===== src/rtl/kt_cpu_core.sv =====
// kt_cpu_core: multi-cycle accumulator CPU with A/B/R/D registers, carry flag and
// valid/ready handshakes on separate code and data buses.
module kt_cpu_core #(
    parameter int DATA_W = 8,
    parameter int ADDR_W = 8
) (
    input  logic              clk,
    input  logic              rst,
    input  logic [7:0]        instruction,
    input  logic              code_ready,
    output logic              code_req,
    output logic [ADDR_W-1:0] code_address,
    input  logic [DATA_W-1:0] ram_in,
    input  logic              data_ready,
    output logic              data_req,
    output logic              write,
    output logic [ADDR_W-1:0] data_address,
    output logic [DATA_W-1:0] ram_out,
    output logic              halted
);
    typedef enum logic [1:0] {FETCH, EXEC, MEM, HALT} state_t;

    localparam logic [3:0] OP_LDA = 4'h1, OP_LDB = 4'h2, OP_LIB = 4'h3, OP_ALU = 4'h4;
    localparam logic [3:0] OP_STR = 4'h5, OP_MVD = 4'h6, OP_ADD = 4'h7, OP_JFZ = 4'h8;
    localparam logic [3:0] OP_JBZ = 4'h9, OP_JF = 4'hA, OP_HLT = 4'hB;

    state_t            state, state_nx;
    logic [ADDR_W-1:0] pc, pc_nx, d, r_d, imm_a, imm_s;
    logic [7:0]        ir;
    logic [DATA_W-1:0] a, b, r;
    logic              c;
    logic [DATA_W:0]   ax, bx, cx, one, alu_x;
    logic [3:0]        op, imm;
    logic              mem_op, r_zero;

    assign op     = ir[7:4];
    assign imm    = ir[3:0];
    assign mem_op = op == OP_LDA || op == OP_LDB || op == OP_STR;
    assign r_zero = r == '0;
    assign imm_a  = {{(ADDR_W-4){1'b0}}, imm};
    assign imm_s  = {{(ADDR_W-4){imm[3]}}, imm};

    generate
        if (ADDR_W > DATA_W) begin : g_wide
            assign r_d = {{(ADDR_W-DATA_W){1'b0}}, r};
        end else begin : g_narrow
            assign r_d = r[ADDR_W-1:0];
        end
    endgenerate

    // Top bit of alu_x is the new carry/borrow; ops that keep C feed c back in.
    assign ax  = {1'b0, a};
    assign bx  = {1'b0, b};
    assign cx  = {{DATA_W{1'b0}}, c};
    assign one = {{DATA_W{1'b0}}, 1'b1};

    always_comb begin
        alu_x = {c, {DATA_W{1'b0}}};
        case (imm)
            4'd0:  alu_x = ax + bx;
            4'd1:  alu_x = ax - bx;
            4'd2:  alu_x = ax + bx + cx;
            4'd3:  alu_x = ax - bx - cx;
            4'd4:  alu_x = {c, a & b};
            4'd5:  alu_x = {c, a | b};
            4'd6:  alu_x = {c, a ^ b};
            4'd7:  alu_x = {c, ~a};
            4'd8:  alu_x = {a, 1'b0};
            4'd9:  alu_x = {a[0], 1'b0, a[DATA_W-1:1]};
            4'd10: alu_x = ax + one;
            4'd11: alu_x = ax - one;
            4'd12: alu_x = {c, a};
            4'd13: alu_x = {c, b};
            default: ;
        endcase
    end

    always_comb begin
        state_nx = state;
        pc_nx    = pc;
        case (state)
            FETCH: state_nx = code_ready ? EXEC : FETCH;
            EXEC: begin
                state_nx = mem_op ? MEM : op == OP_HLT ? HALT : FETCH;
                pc_nx    = mem_op || op == OP_HLT ? pc :
                           op == OP_JF || (op == OP_JFZ && r_zero) ? pc + imm_a :
                           op == OP_JBZ && r_zero ? pc - imm_a : pc + 1'b1;
            end
            MEM: begin
                state_nx = data_ready ? FETCH : MEM;
                pc_nx    = data_ready ? pc + 1'b1 : pc;
            end
            default: ;
        endcase
    end

    always_ff @(posedge clk or negedge rst) begin
        if (!rst) state <= FETCH;
        else      state <= state_nx;
    end

    always_ff @(posedge clk or negedge rst) begin
        if (!rst) begin
            pc <= '0;
            ir <= '0;
            a  <= '0;
            b  <= '0;
            r  <= '0;
            d  <= '0;
            c  <= 1'b0;
        end else begin
            pc <= pc_nx;
            case (state)
                FETCH: if (code_ready) ir <= instruction;
                EXEC: case (op)
                    OP_LIB: b <= {{(DATA_W-4){1'b0}}, imm};
                    OP_ALU: {c, r} <= alu_x;
                    OP_MVD: d <= r_d;
                    OP_ADD: d <= d + imm_s;
                    default: ;
                endcase
                MEM: if (data_ready) begin
                    if (op == OP_LDA) a <= ram_in;
                    if (op == OP_LDB) b <= ram_in;
                end
                default: ;
            endcase
        end
    end

    assign code_req     = state == FETCH;
    assign data_req     = state == MEM;
    assign write        = state == MEM && op == OP_STR;
    assign halted       = state == HALT;
    assign code_address = pc;
    assign data_address = d;
    assign ram_out      = r;
endmodule


===== config.mk =====
export PLATFORM = asap7
export DESIGN_NAME = kt_cpu_core
export DESIGN_NICKNAME = d
export VERILOG_FILES = /design/src/rtl/kt_cpu_core.sv
export SDC_FILE = /design/constraint.sdc
export NUM_CORES = 1
export LEC_CHECK = 0
export BUFFER_PORTS_ARGS = -buffer_cell BUFx3_ASAP7_75t_R
export CAP_MARGIN = 20
export CORE_AREA = 1 1 14.7 12.2
export CORNER = TC
export DETAILED_ROUTE_END_ITERATION = 8
export DIE_AREA = 0 0 15.7 13.2
export PLACE_DENSITY_LB_ADDON = 0.08
export SLEW_MARGIN = 20
export SYNTH_ARGS = -nofsm -noshare
export SYNTH_HDL_FRONTEND = slang
export SYNTH_SLANG_ARGS = --single-unit

===== constraint.sdc =====
# times in ps, capacitances in fF
create_clock -name clk -period 489 [get_ports clk]
set_input_delay 97.8 -clock clk [delete_from_list [all_inputs] [get_ports clk]]
set_output_delay 97.8 -clock clk [all_outputs]
set_load 2 [all_outputs]

[Yosys cells after proc, flatten, opt, wreduce, memory -nomap -nowiden]
Cells that the tools add are included.
Storage, ports and cells
  flip-flop bits (word level): 51
  latch bits: 0
  bits in writable memories: 0
  bits in read-only memories: 0
  bits of input ports: 20
  output and inout bits: 28
  logic and storage cells: 96
  memories: 0
Operators by class
  $add $sub $neg: 10
  $mul: 0
  divide/modulo/power cells: 0
  $lt $le $gt $ge: 0
  equal/unequal tests: 31
  shift operators: 0
  multiplexer cells: 16
  bitwise logic cells: 10
  reductions and logical operators: 21
Operators by type and width (number)
  $pmux 9 s14: 1
  $mux 8: 7
  $pmux 8 s2: 3
  $eq 4x4->1 const B: 10
  $eq 4x3->1 const B: 8
  $eq 4x2->1 const B: 4
  $add 8x1->9 const B: 1
  $add 8x8->9: 1
  $add 9x1->9: 1
  $reduce_and 9->1: 1
  $sub 8x1->9 const B: 1
  $sub 8x8->9: 1
  $sub 9x1->9: 1
  $add 8x1->8 const B: 1
  $add 8x4->8: 1
  $add 8x8->8: 1
  $and 8x8->8: 1
  $eq 4x1->1 const B: 2
  $logic_not 8->1: 1
  $not 8->8: 1
  $or 8x8->8: 1
  $reduce_bool 8->1: 1
  $sub 8x4->8: 1
  $xor 8x8->8: 1
  17 further kinds: 36

[Depth between registers and ports, before layout]
Gate-level depths: netlist of run 1.
  word-level depth: 6
  depth in mapped cells: 14

[Worst setup path after synthesis of run 1]
OpenSTA, ideal clock, no wires.
  kind: register -> register
  start: register a[0]
  end: register c
  setup time: 27.1 ps
  data arrival time: 447.5 ps
  data required time: 461.9 ps
  path slack: 14.4 ps
  stages on the path, launching flop included: 12
  buffers on the path: 2
  period minus slack after synthesis: 474.6 ps
  cells stage by stage: DFFASRHQNx1 > BUFx3 > BUFx2 > NOR2x1 > FAx1 > OR3x1 > NOR2x1 > AND3x1 > AND3x1 > AO221x1 > AOI211x1 > AOI22x1
On the way
  longest elaborated chain between the ends: 3
  elaborated cells between the ends (all ways): 7
  classes of those cells: 6 x add/sub; 1 x mux
Ends and longest elaborated chain
  from (decl): line 30  | logic [DATA_W-1:0] a, b, r;
  from (signal assigned): line 123  | if (op == OP_LDA) a <= ram_in;
  $sub 8x8->9 / $add 8x8->9 (equally long branches)
  $sub 9x1->9 / $add 9x1->9 (equally long branches): line 63, 62
  $pmux 9 s14 *: line 59  | case (imm)
  to (signal assigned): line 117  | OP_ALU: {c, r} <= alu_x;
  to (decl): line 31  | logic c;
Every way passes the cells marked *; elsewhere a longest branch is shown, timed or not.
A chain may end at the register's enable or synchronous reset.

[Worst setup path after layout of run 1]
  start: register ir[1]
  end: register r[6], in the netlist ram_out[6]
On the way
  longest elaborated chain between the ends: 2
  elaborated cells between the ends (all ways): 15
  classes of those cells: 13 x eq/ne; 1 x mux; 1 x reduce/logical
Ends and longest elaborated chain
  from (decl): line 29  | logic [7:0] ir;
  from (signal assigned): line 114  | FETCH: if (code_ready) ir <= instruction;
  $eq 4x4->1 (tied with other cells): line 59
  $pmux 9 s14 *: line 59
  to (signal assigned): line 117
  to (decl): line 30
Marks and branches as above.

==> impl_metrics.tcl, run 1 <==
set metrics [dict create \
    cp-start-kind "register" \
    cts_resized 0 \
    slew_headroom_pct 36.2 \
    p_seq_share_pct 50.0 \
    layout_common_cells "INVx1, BUFx3, AO21x1" \
    layout_commonest_cell "INVx1" \
    comb_power_share_pct 5.9 \
    ys_types 47 \
    place_congestion 0.602 \
    ys_ff_latch 51 \
    hpwl_um 1540 \
    first_global_vias 5984 \
    root_buffer "BUFx4" \
    post-cts-setup-buffer-count 0 \
    cts_sinks 51 \
    diodes 0 \
    crit_path_frequent_cell "OA21x2" \
    p_int_mw 0.112 \
    pin_count 48 \
    cp_max_fo 7 \
    first_pass_iters 4 \
    area_delta_synth_final_pct 8.83 \
    hold_viol 0 \
    drt-total-wl_um 1990 \
    hp-class "in2async" \
    grt_start_max_net_pins 52 \
    r2r_setup_slack_ps 49 \
    min_period_over_period_pct 90.0 \
    via_count 6931 \
    fin_worst_skew_ps 5.20 \
    grt_overflow 0 \
    die_h_um 13.2 \
    drt-initial-drc-count 240 \
    layout.nets 780 \
    status "finished, final reports clean" \
    drive_above_1_share_pct 32.2 \
    grt_pass1_wl_um 3160 \
    setup_viol 0 \
    numCtsBuffers 5 \
    cp_slowest_stage_delay_ps 73 \
    reg2reg_from "ir[1]" \
    cts_buffer_depth 2 \
    instances_no_fill 831 \
    power.density_nw_per_um2 1790 \
    track_usage_pct 11.6 \
    syn_avg_cell_area_um2 0.123 \
    maxCapViolations 0 \
    drc 0 \
    finalCriticalPeriod_ps 440 \
    fp-row-count 41 \
    critical_path_class "reg2reg" \
    dp_cells 823 \
    tightest_slew_ps 204 \
    seq_area_frac_synth_pct 23.5 \
    cp-end-kind "register" \
    p_leak_nw 94.1 \
    drv_slew 0 \
    ant_nets 0 \
    critPathArrivalTime_ps 481 \
    fmax_mhz 2270 \
    critPathSlowestCell "DFFASRHQNx1" \
    core_um2 151 \
    power.share.switching_pct 30.1 \
    rr_worst_depth 12 \
    dieArea_um2 207 \
    startpoint "ir[1]" \
    worst_ep_required_time_ps 530 \
    clock_latency_ps 62 \
    timing.setup.tns_ps 0 \
    rsz0062_at_grt "no" \
    initial_core_util_pct 54.4 \
    htreeDepth 2 \
    cts_hold_buf 0 \
    routed_via_density 8.34 \
    die_w_um 15.7 \
    clkTransAtPathRegs_ps 30 \
    synthCells 670 \
    portBuffers 47 \
    cts_tree "done" \
    max-vdd-ir-drop_mv 1.21 \
    async_reset_ff_share_pct 100 \
    crit_chain "NOR2x1 > AND3x2 > INVx2 > FAx1 > INVx1 > AND4x1 > OA21x2 > AO21x1 > XNOR2x2 > OA21x2 > OA211x2 > AOI22x1" \
    wl_per_cell_um 2.39 \
    synth_warnings 1 \
    synth_top_flop_cell "DFFASRHQNx1" \
    clockPowerShare_pct 44.1 \
    p_sw_mw 0.0481 \
    synth_area_um2 82.2 \
]
==> cell families after synthesis <==
| logic type | share of synthesized area (%) |
|---|---|
| AO/OA/AOI/OAI | 30.0 |
| XOR/XNOR | 8.19 |
| adder cells (fa/ha/maj) | 3.78 |
| buffers and inverters | 9.86 |
| flip-flops | 23.5 |
| other | 0.0532 |
| AND/OR/NAND/NOR | 24.6 |
==> worst max-delay path: cells and delay by family, from the launching register on <==
| family | cells | cell delay (ps) |
|---|---|---|
| xor+xnor | 1 | 28 |
| flops | 1 | 73 |
| simple gates | 3 | 95 |
| fa+ha+maj | 1 | 45 |
| buf+inv | 2 | 49 |
| compound gates | 5 | 127 |
==> cell usage after synthesis, types with 2 or more instances <==
cell	number	area share [%]
AND2x2	26	2.8
AND4x1	17	2.1
AO32x1	9	1.3
AO21x1	57	6.1
OA222x2	2	0.43
AOI21x1	10	1.4
BUFx3	5	0.53
BUFx4f	2	0.28
AOI221x1	3	0.74
OR4x1	16	2.0
OA211x2	29	4.1
INVx2	3	0.21
XOR2x2	11	2.1
AO22x1	8	1.3
INVx4	2	0.21
AOI211x1	4	0.85
XNOR2x2	31	6.0
NOR3x1	2	0.39
MAJx2	5	0.80
NOR2x1	30	3.2
NAND2x1	43	4.6
BUFx2	39	3.5
OR3x1	29	3.1
OAI21x1	14	2.0
INVx1	73	3.9
DFFASRHQNx1	51	24
AND5x1	6	0.85
OR2x2	11	1.2
AND3x1	35	3.7
OA22x2	5	0.89
FAx1	12	3.0
OR5x1	3	0.43
AOI22x1	18	3.2
OA21x2	30	3.7
BUFx12f	3	0.96
OAI22x1	3	0.53
AO221x1	13	2.3
==> path summary, 6_finish.rpt <==
check,to
min,data_address[5]
max,ram_out[6]
max reg2reg,ram_out[6]
min in group clk,state[1]
min reg2reg,ram_out[3]
max in group asynchronous,a[4]
==> state kept, by name, indices dropped and copies added (netlist names) <==
name          count
b                 8
c                 1
ir                8
a                 8
state             2
data_address      8
code_address      8
ram_out           8
==> stage by stage <==
step | total power, mW | util, % | cell area, um^2 | setup WS (ps) | hold WS (ps)
final | 0.160 | 59.2 | 89.5 | 49.1 | 43.5
after global routing | 0.166 | 59.2 | 89.5 | 34.2 | 44.0
after CTS | 0.161 | 59.2 | 89.5 | 51.3 | 46.0
after detailed placement | 0.0923 | 58.6 | 88.6 | 54.8 | 62.7
after global placement | 0.0922 | 58.6 | 88.6 | 63.3 | 61.9
after floorplan | 0.0858 | - | 84.4 | 14.4 | 57.4
==> power groups by stage <==
stage	clock, mW	combinational (mW)	sequential [mW]
2_1_floorplan	0	0.00289	0.0829
3_3_place_gp	0	0.00926	0.0829
3_5_place_dp	0	0.00935	0.0829
4_1_cts	0.0716	0.00935	0.0801
5_1_grt	0.0757	0.0101	0.0800
6_report	0.0705	0.00940	0.0801
==> per-layer routing <==
layer / global-route usage (%) / vias to the layer above / routed length (um)
M5: 1.95 / 2 / 35
M3: 21.0 / 584 / 906
M6: 0 / 0 / 0
M7: 0 / - / 0
M1: - / 2469 / -
M2: 30.7 / 3830 / 778
M4: 3.45 / 46 / 265
==> cell type report <==
cell class                 instances  area, um^2
timing repair buffer              71        6.27
inverter                          79        3.66
clock inverter                     1       0.102
clock buffer                       7       0.758
sequential                        51        19.3
tap                               82        2.39
fill                             881        61.7
multi-input combinational        489        54.7
tie                               51        2.23
(Power assumes the default switching activity.)
==> run 2, diff against run 1 <==
- PLACE_DENSITY: default -> 0.84
- PLACE_DENSITY_LB_ADDON: 0.08 -> default
==> run 2 against run 1 <==
  * First-iteration DRC count up 46%
  * Clock power rose by 5.4%
  * Flip-flop and latch count stayed put
  * Total power up 2.4%
  * Final area shrank 0.26%
  * Clock skew decreased by 0.34 ps
  * Global-route usage fell by 0.30 points
  * Via count decreased by 1.4%
  * Utilization down 0.15 points
  * Non-clock buffer count down 3
  * Critical path type unchanged
  * Critical endpoint is now c
==> impl_metrics.tcl, run 2 (synthesis gave the netlist of run 1 again) <==
set metrics [dict create \
    fp-row-count 41 \
    grt_overflow 0 \
    area_delta_synth_final_pct 8.55 \
    power.total_mw 0.164 \
    maxCapViolations 0 \
    dieArea_um2 207 \
    clock_latency_ps 63 \
    cp_num_buf_inv 0 \
    grt_start_max_net_pins 52 \
    cp-end-kind "register" \
    layout.nets 777 \
    finalCriticalPeriod_ps 453 \
    cp_top_family "simple AND/OR/NAND/NOR gates" \
    ant_nets 0 \
    critPathArrivalTime_ps 496 \
    drc 0 \
    numCtsBuffers 5 \
    critical_path_class "reg2reg" \
    setup_viol 0 \
    n_fill_cell 772 \
    max-vdd-ir-drop_mv 1.22 \
    drt-initial-drc-count 350 \
    cts_tree "done" \
    portBuffers 47 \
    grt_pass1_wl_um 3080 \
    p_leak_nw 93.4 \
    crit_chain "NOR2x1 > FAx1 > OR3x1 > NOR2x1 > AND3x1 > AND3x1 > AO221x1 > AOI211x1 > AOI22x1" \
    track_usage_pct 11.3 \
    drt-total-wl_um 1950 \
    critPathSlowestCell "DFFASRHQNx1" \
    min_period_over_period_pct 92.7 \
    hold_viol 0 \
    cts_hold_buf 0 \
    root_buffer "BUFx4" \
    routed_via_density 8.26 \
    cts_resized 0 \
    cts_buffer_depth 2 \
    power.density_nw_per_um2 1840 \
    cp_max_fo 10 \
    tightest_slew_ps 177 \
    cp_slowest_stage_delay_ps 104 \
    core_um2 151 \
    hp-class "in2reg" \
    layout_commonest_cell "INVx1" \
    die_h_um 13.2 \
    first_global_vias 6054 \
    initial_core_util_pct 54.4 \
    post-cts-setup-buffer-count 0 \
    worst_ep_required_time_ps 531 \
    pin_count 48 \
    clkTransAtPathRegs_ps 30 \
    first_pass_iters 4 \
    htreeDepth 2 \
    diodes 0 \
    cts_sinks 51 \
    place_area_um2 88.3 \
    fmax_mhz 2210 \
    final_cell_area_um2 89.3 \
    place_congestion 0.661 \
    via_count 6836 \
    slew_headroom_pct 44.7 \
    fin_worst_skew_ps 4.86 \
    timing.setup.tns_ps 0 \
    drv_slew 0 \
    status "finished, final reports clean" \
    hpwl_um 1520 \
    drive_above_1_share_pct 31.9 \
    wl_per_cell_um 2.35 \
    cp-start-kind "register" \
    layout_common_cells "INVx1, BUFx3, AO21x1" \
    rsz0062_at_grt "no" \
    die_w_um 15.7 \
]
## run 2: changes by cell type in the layout (fill, tap and decap cells not counted)
cell,previous run,this run
BUFx8,1,2
INVx5,1,0
BUFx2,1,0
INVx4,2,3
BUFx3,70,68
BUFx6f,1,0
## run 2: final timing paths
kind                       startpoint              end  slack [ps]  cells after the start
max                              a[0]                c          36                      9
min                        data_ready         state[1]          46                      2
max reg2reg                      a[0]                c          36                      9
min reg2reg                ram_out[5]       ram_out[5]          60                      1
max in group asynchronous         rst             b[5]         391                      1
min in group asynchronous         rst  data_address[7]          51                      1
## run 2: cell type report
class / instances / area, um^2 / area share [%]
clock buffer: 7 / 0.860 / 0.964
clock inverter: 1 / 0.0875 / 0.0980
inverter: 79 / 3.66 / 4.10
multi-input combinational: 489 / 54.7 / 61.3
sequential: 51 / 19.3 / 21.7
tap: 82 / 2.39 / 2.68
tie: 51 / 2.23 / 2.50
timing repair buffer: 68 / 5.95 / 6.66
## run 2: per-layer routing
metal  global-route usage [%]  share of wire (%)  wire (um)  up-vias
M7                          0                  0          0        -
M4                       3.51                 17        333       53
M5                       2.10                2.0         38        6
M6                          0               0.21          4        0
M2                       28.3                 34        653     3670
M1                          -                  -          -     2463
M3                       21.5                 47        917      644
## run 2: report_power, final
group	internal, mW	switching [mW]
clock	0.0332	0.0411
combinational	0.00293	0.00640
sequential	0.0801	0
total	0.116	0.0475
## run 2: per-stage QoR
stage,setup WS [ps],util [%],hold WS [ps],instances
final,35.8,59.0,45.6,828
after global routing,23.0,59.0,42.8,828
after CTS,42.2,59.0,45.6,828
after detailed placement,46.4,58.4,60.7,820
after global placement,52.8,58.4,60.5,820
after floorplan,14.4,-,57.4,720
==> run 3, diff against run 2 <==
- clock period: 489 -> 370 ps (I/O delays scaled with it)
==> run 3 against run 2 <==
  * The run now ends with negative setup slack unresolved
  * Clock skew is 0.42 ps lower
  * Register-to-register slack got worse by 74 ps
  * Global-route usage is 0.44 points higher
  * First-iteration DRC count is 33% lower
  * Clock power rose by 29%
  * Sequential power rose by 32%
  * Wire length is 3.9% higher
  * Combinational power up 32%
  * Die area unchanged
==> impl_metrics.tcl, run 3 (synthesis gave the netlist of run 1 again) <==
set metrics [dict create \
    setup_ws_ps -38.5 \
    ant_nets 0 \
    drt-total-wl_um 2020 \
    critPathSlowestCell "DFFASRHQNx1" \
    hp-class "in2reg" \
    clkTransAtPathRegs_ps 30 \
    root_buffer "BUFx4" \
    die_h_um 13.2 \
    dp_cells 896 \
    fmax_mhz 2450 \
    violations "negative setup slack" \
    slew_headroom_pct 47.8 \
    place_congestion 0.649 \
    p_int_mw 0.148 \
    cts_sinks 51 \
    grt_pass1_wl_um 3220 \
    die_w_um 15.7 \
    first_global_vias 6541 \
    area_delta_synth_final_pct 19.3 \
    final_cell_area_um2 98.1 \
    layout_common_cells "BUFx3, INVx1, AO21x1" \
    via_count 7248 \
    power.density_nw_per_um2 2180 \
    cts_buffer_depth 2 \
    instances_no_fill 915 \
    r2r_setup_slack_ps -39 \
    wl_m2_um 686 \
    crit_chain "BUFx3 > INVx5 > AND2x4 > FAx1 > FAx1 > INVx1 > FAx1 > AND3x2 > NAND2x1 > AO221x1 > OA21x2 > AO32x1 > AO22x1" \
    track_usage_pct 11.8 \
    p_seq_share_pct 49.4 \
    dieArea_um2 207 \
    holdPathStages 2 \
    first_pass_iters 4 \
    maxCapViolations 0 \
    htreeDepth 2 \
    drv_slew 0 \
    clockPowerShare_pct 44.8 \
    finalCriticalPeriod_ps 409 \
    n_fill_cell 799 \
    rr_worst_depth 13 \
    diodes 0 \
    cp_slowest_stage_delay_ps 82 \
    wl_m4_um 308 \
    place_area_um2 96.1 \
    wl_per_cell_um 2.21 \
    crit_path_frequent_cell "FAx1" \
    core_um2 151 \
    layout.nets 864 \
    cp-start-kind "register" \
    cp_max_fo 4 \
    wl_m3_um 984 \
    portBuffers 47 \
    layout_commonest_cell "BUFx3" \
    whs_endpoint "state[1]" \
    hpwl_um 1590 \
    drive_above_1_share_pct 40.2 \
    critical_path_class "reg2reg" \
    rr_endpoint "code_address[7]" \
    fin_worst_skew_ps 4.44 \
    clock_latency_ps 62 \
    rsz0062_at_grt "yes" \
    grt_overflow 0 \
    worst_ep_required_time_ps 428 \
    max-vdd-ir-drop_mv 2.30 \
    min_period_over_period_pct 110 \
    pin_count 48 \
    grt_start_max_net_pins 52 \
    routed_via_density 7.92 \
    hp-start "data_ready" \
    drt-initial-drc-count 234 \
    holdWs_ps 23.2 \
    p_leak_nw 114 \
    critPathArrivalTime_ps 466 \
    power.total_mw 0.214 \
    timing.setup.tns_ps -331 \
    setup_viol 16 \
    initial_core_util_pct 54.4 \
    drc 0 \
    comb_power_share_pct 5.8 \
    cp-end-kind "register" \
    hold_viol 0 \
    cts_hold_buf 0 \
    tightest_slew_ps 167 \
    status "finished with violations" \
    reg2reg_from "ir[0]" \
    fp-row-count 41 \
    numCtsBuffers 5 \
    power.share.switching_pct 30.6 \
    cts_tree "done" \
    p_sw_mw 0.0654 \
]
## run 3: changes by cell type in the layout (fill, tap and decap cells not counted), sizes merged
cell  previous run  this run
INV             80        81
BUF             75       161
## run 3: worst max-delay path, delay by kind of cell, from the launching register on
| family | cells | cell delay, ps |
|---|---|---|
| AO/OA/AOI/OAI | 4 | 105 |
| adder cells (fa/ha/maj) | 3 | 84 |
| buffers and inverters | 3 | 62 |
| flip-flops | 1 | 82 |
| AND/OR/NAND/NOR | 3 | 71 |
## run 3: repair_timing
action                                  4_1_cts  5_1_grt
endpoints found under the setup margin       16       17
resized for setup                             2        2
pin swaps                                    24       11
setup buffers                                 6        5
## run 3: worst max-delay path by stage
stage,end,cells after the start,startpoint,slack (ps)
6_report,code_address[7],13,ir[0],-39
5_1_grt,code_address[7],13,ir[0],-51
4_1_cts,code_address[7],13,ir[0],-37
3_5_place_dp,code_address[7],13,ir[0],-34
3_3_place_gp,code_address[7],13,ir[0],-28
2_1_floorplan,c,11,a[0],-68
## run 3: layout make-up
cell class	instances	area, um^2	share of cell area [%]
Sequential cell	51	19.3	19.7
Tap cell	82	2.39	2.44
Tie cell	51	2.23	2.27
Timing Repair Buffer	155	14.1	14.4
Clock buffer	6	0.714	0.728
Inverter	79	3.79	3.86
Multi-Input combinational cell	489	55.4	56.5
Clock inverter	2	0.175	0.178
## run 3: routing by layer
layer  track usage (%)  vias to the layer above
M7                   0                        -
M6                   0                        0
M5                1.85                        2
M4                2.88                       68
M3                23.8                      638
M2                28.6                     3903
M1                   -                     2637
## run 3: power by group through the flow
| stage | clock (mW) | combinational [mW] | sequential, mW |
|---|---|---|---|
| 6_report | 0.0959 | 0.0124 | 0.106 |
| 4_1_cts | 0.0963 | 0.0123 | 0.106 |
| 5_1_grt | 0.102 | 0.0134 | 0.106 |
| 2_1_floorplan | 0 | 0.00379 | 0.110 |
| 3_5_place_dp | 0 | 0.0122 | 0.110 |
| 3_3_place_gp | 0 | 0.0122 | 0.110 |
## run 3: per-stage QoR
stage	setup WS [ps]	util, %
finish	-38.5	64.9
global route	-51.3	64.9
CTS	-37.3	64.5
detailed placement	-33.7	63.5
global placement	-27.7	63.5
floorplan	-67.6	-
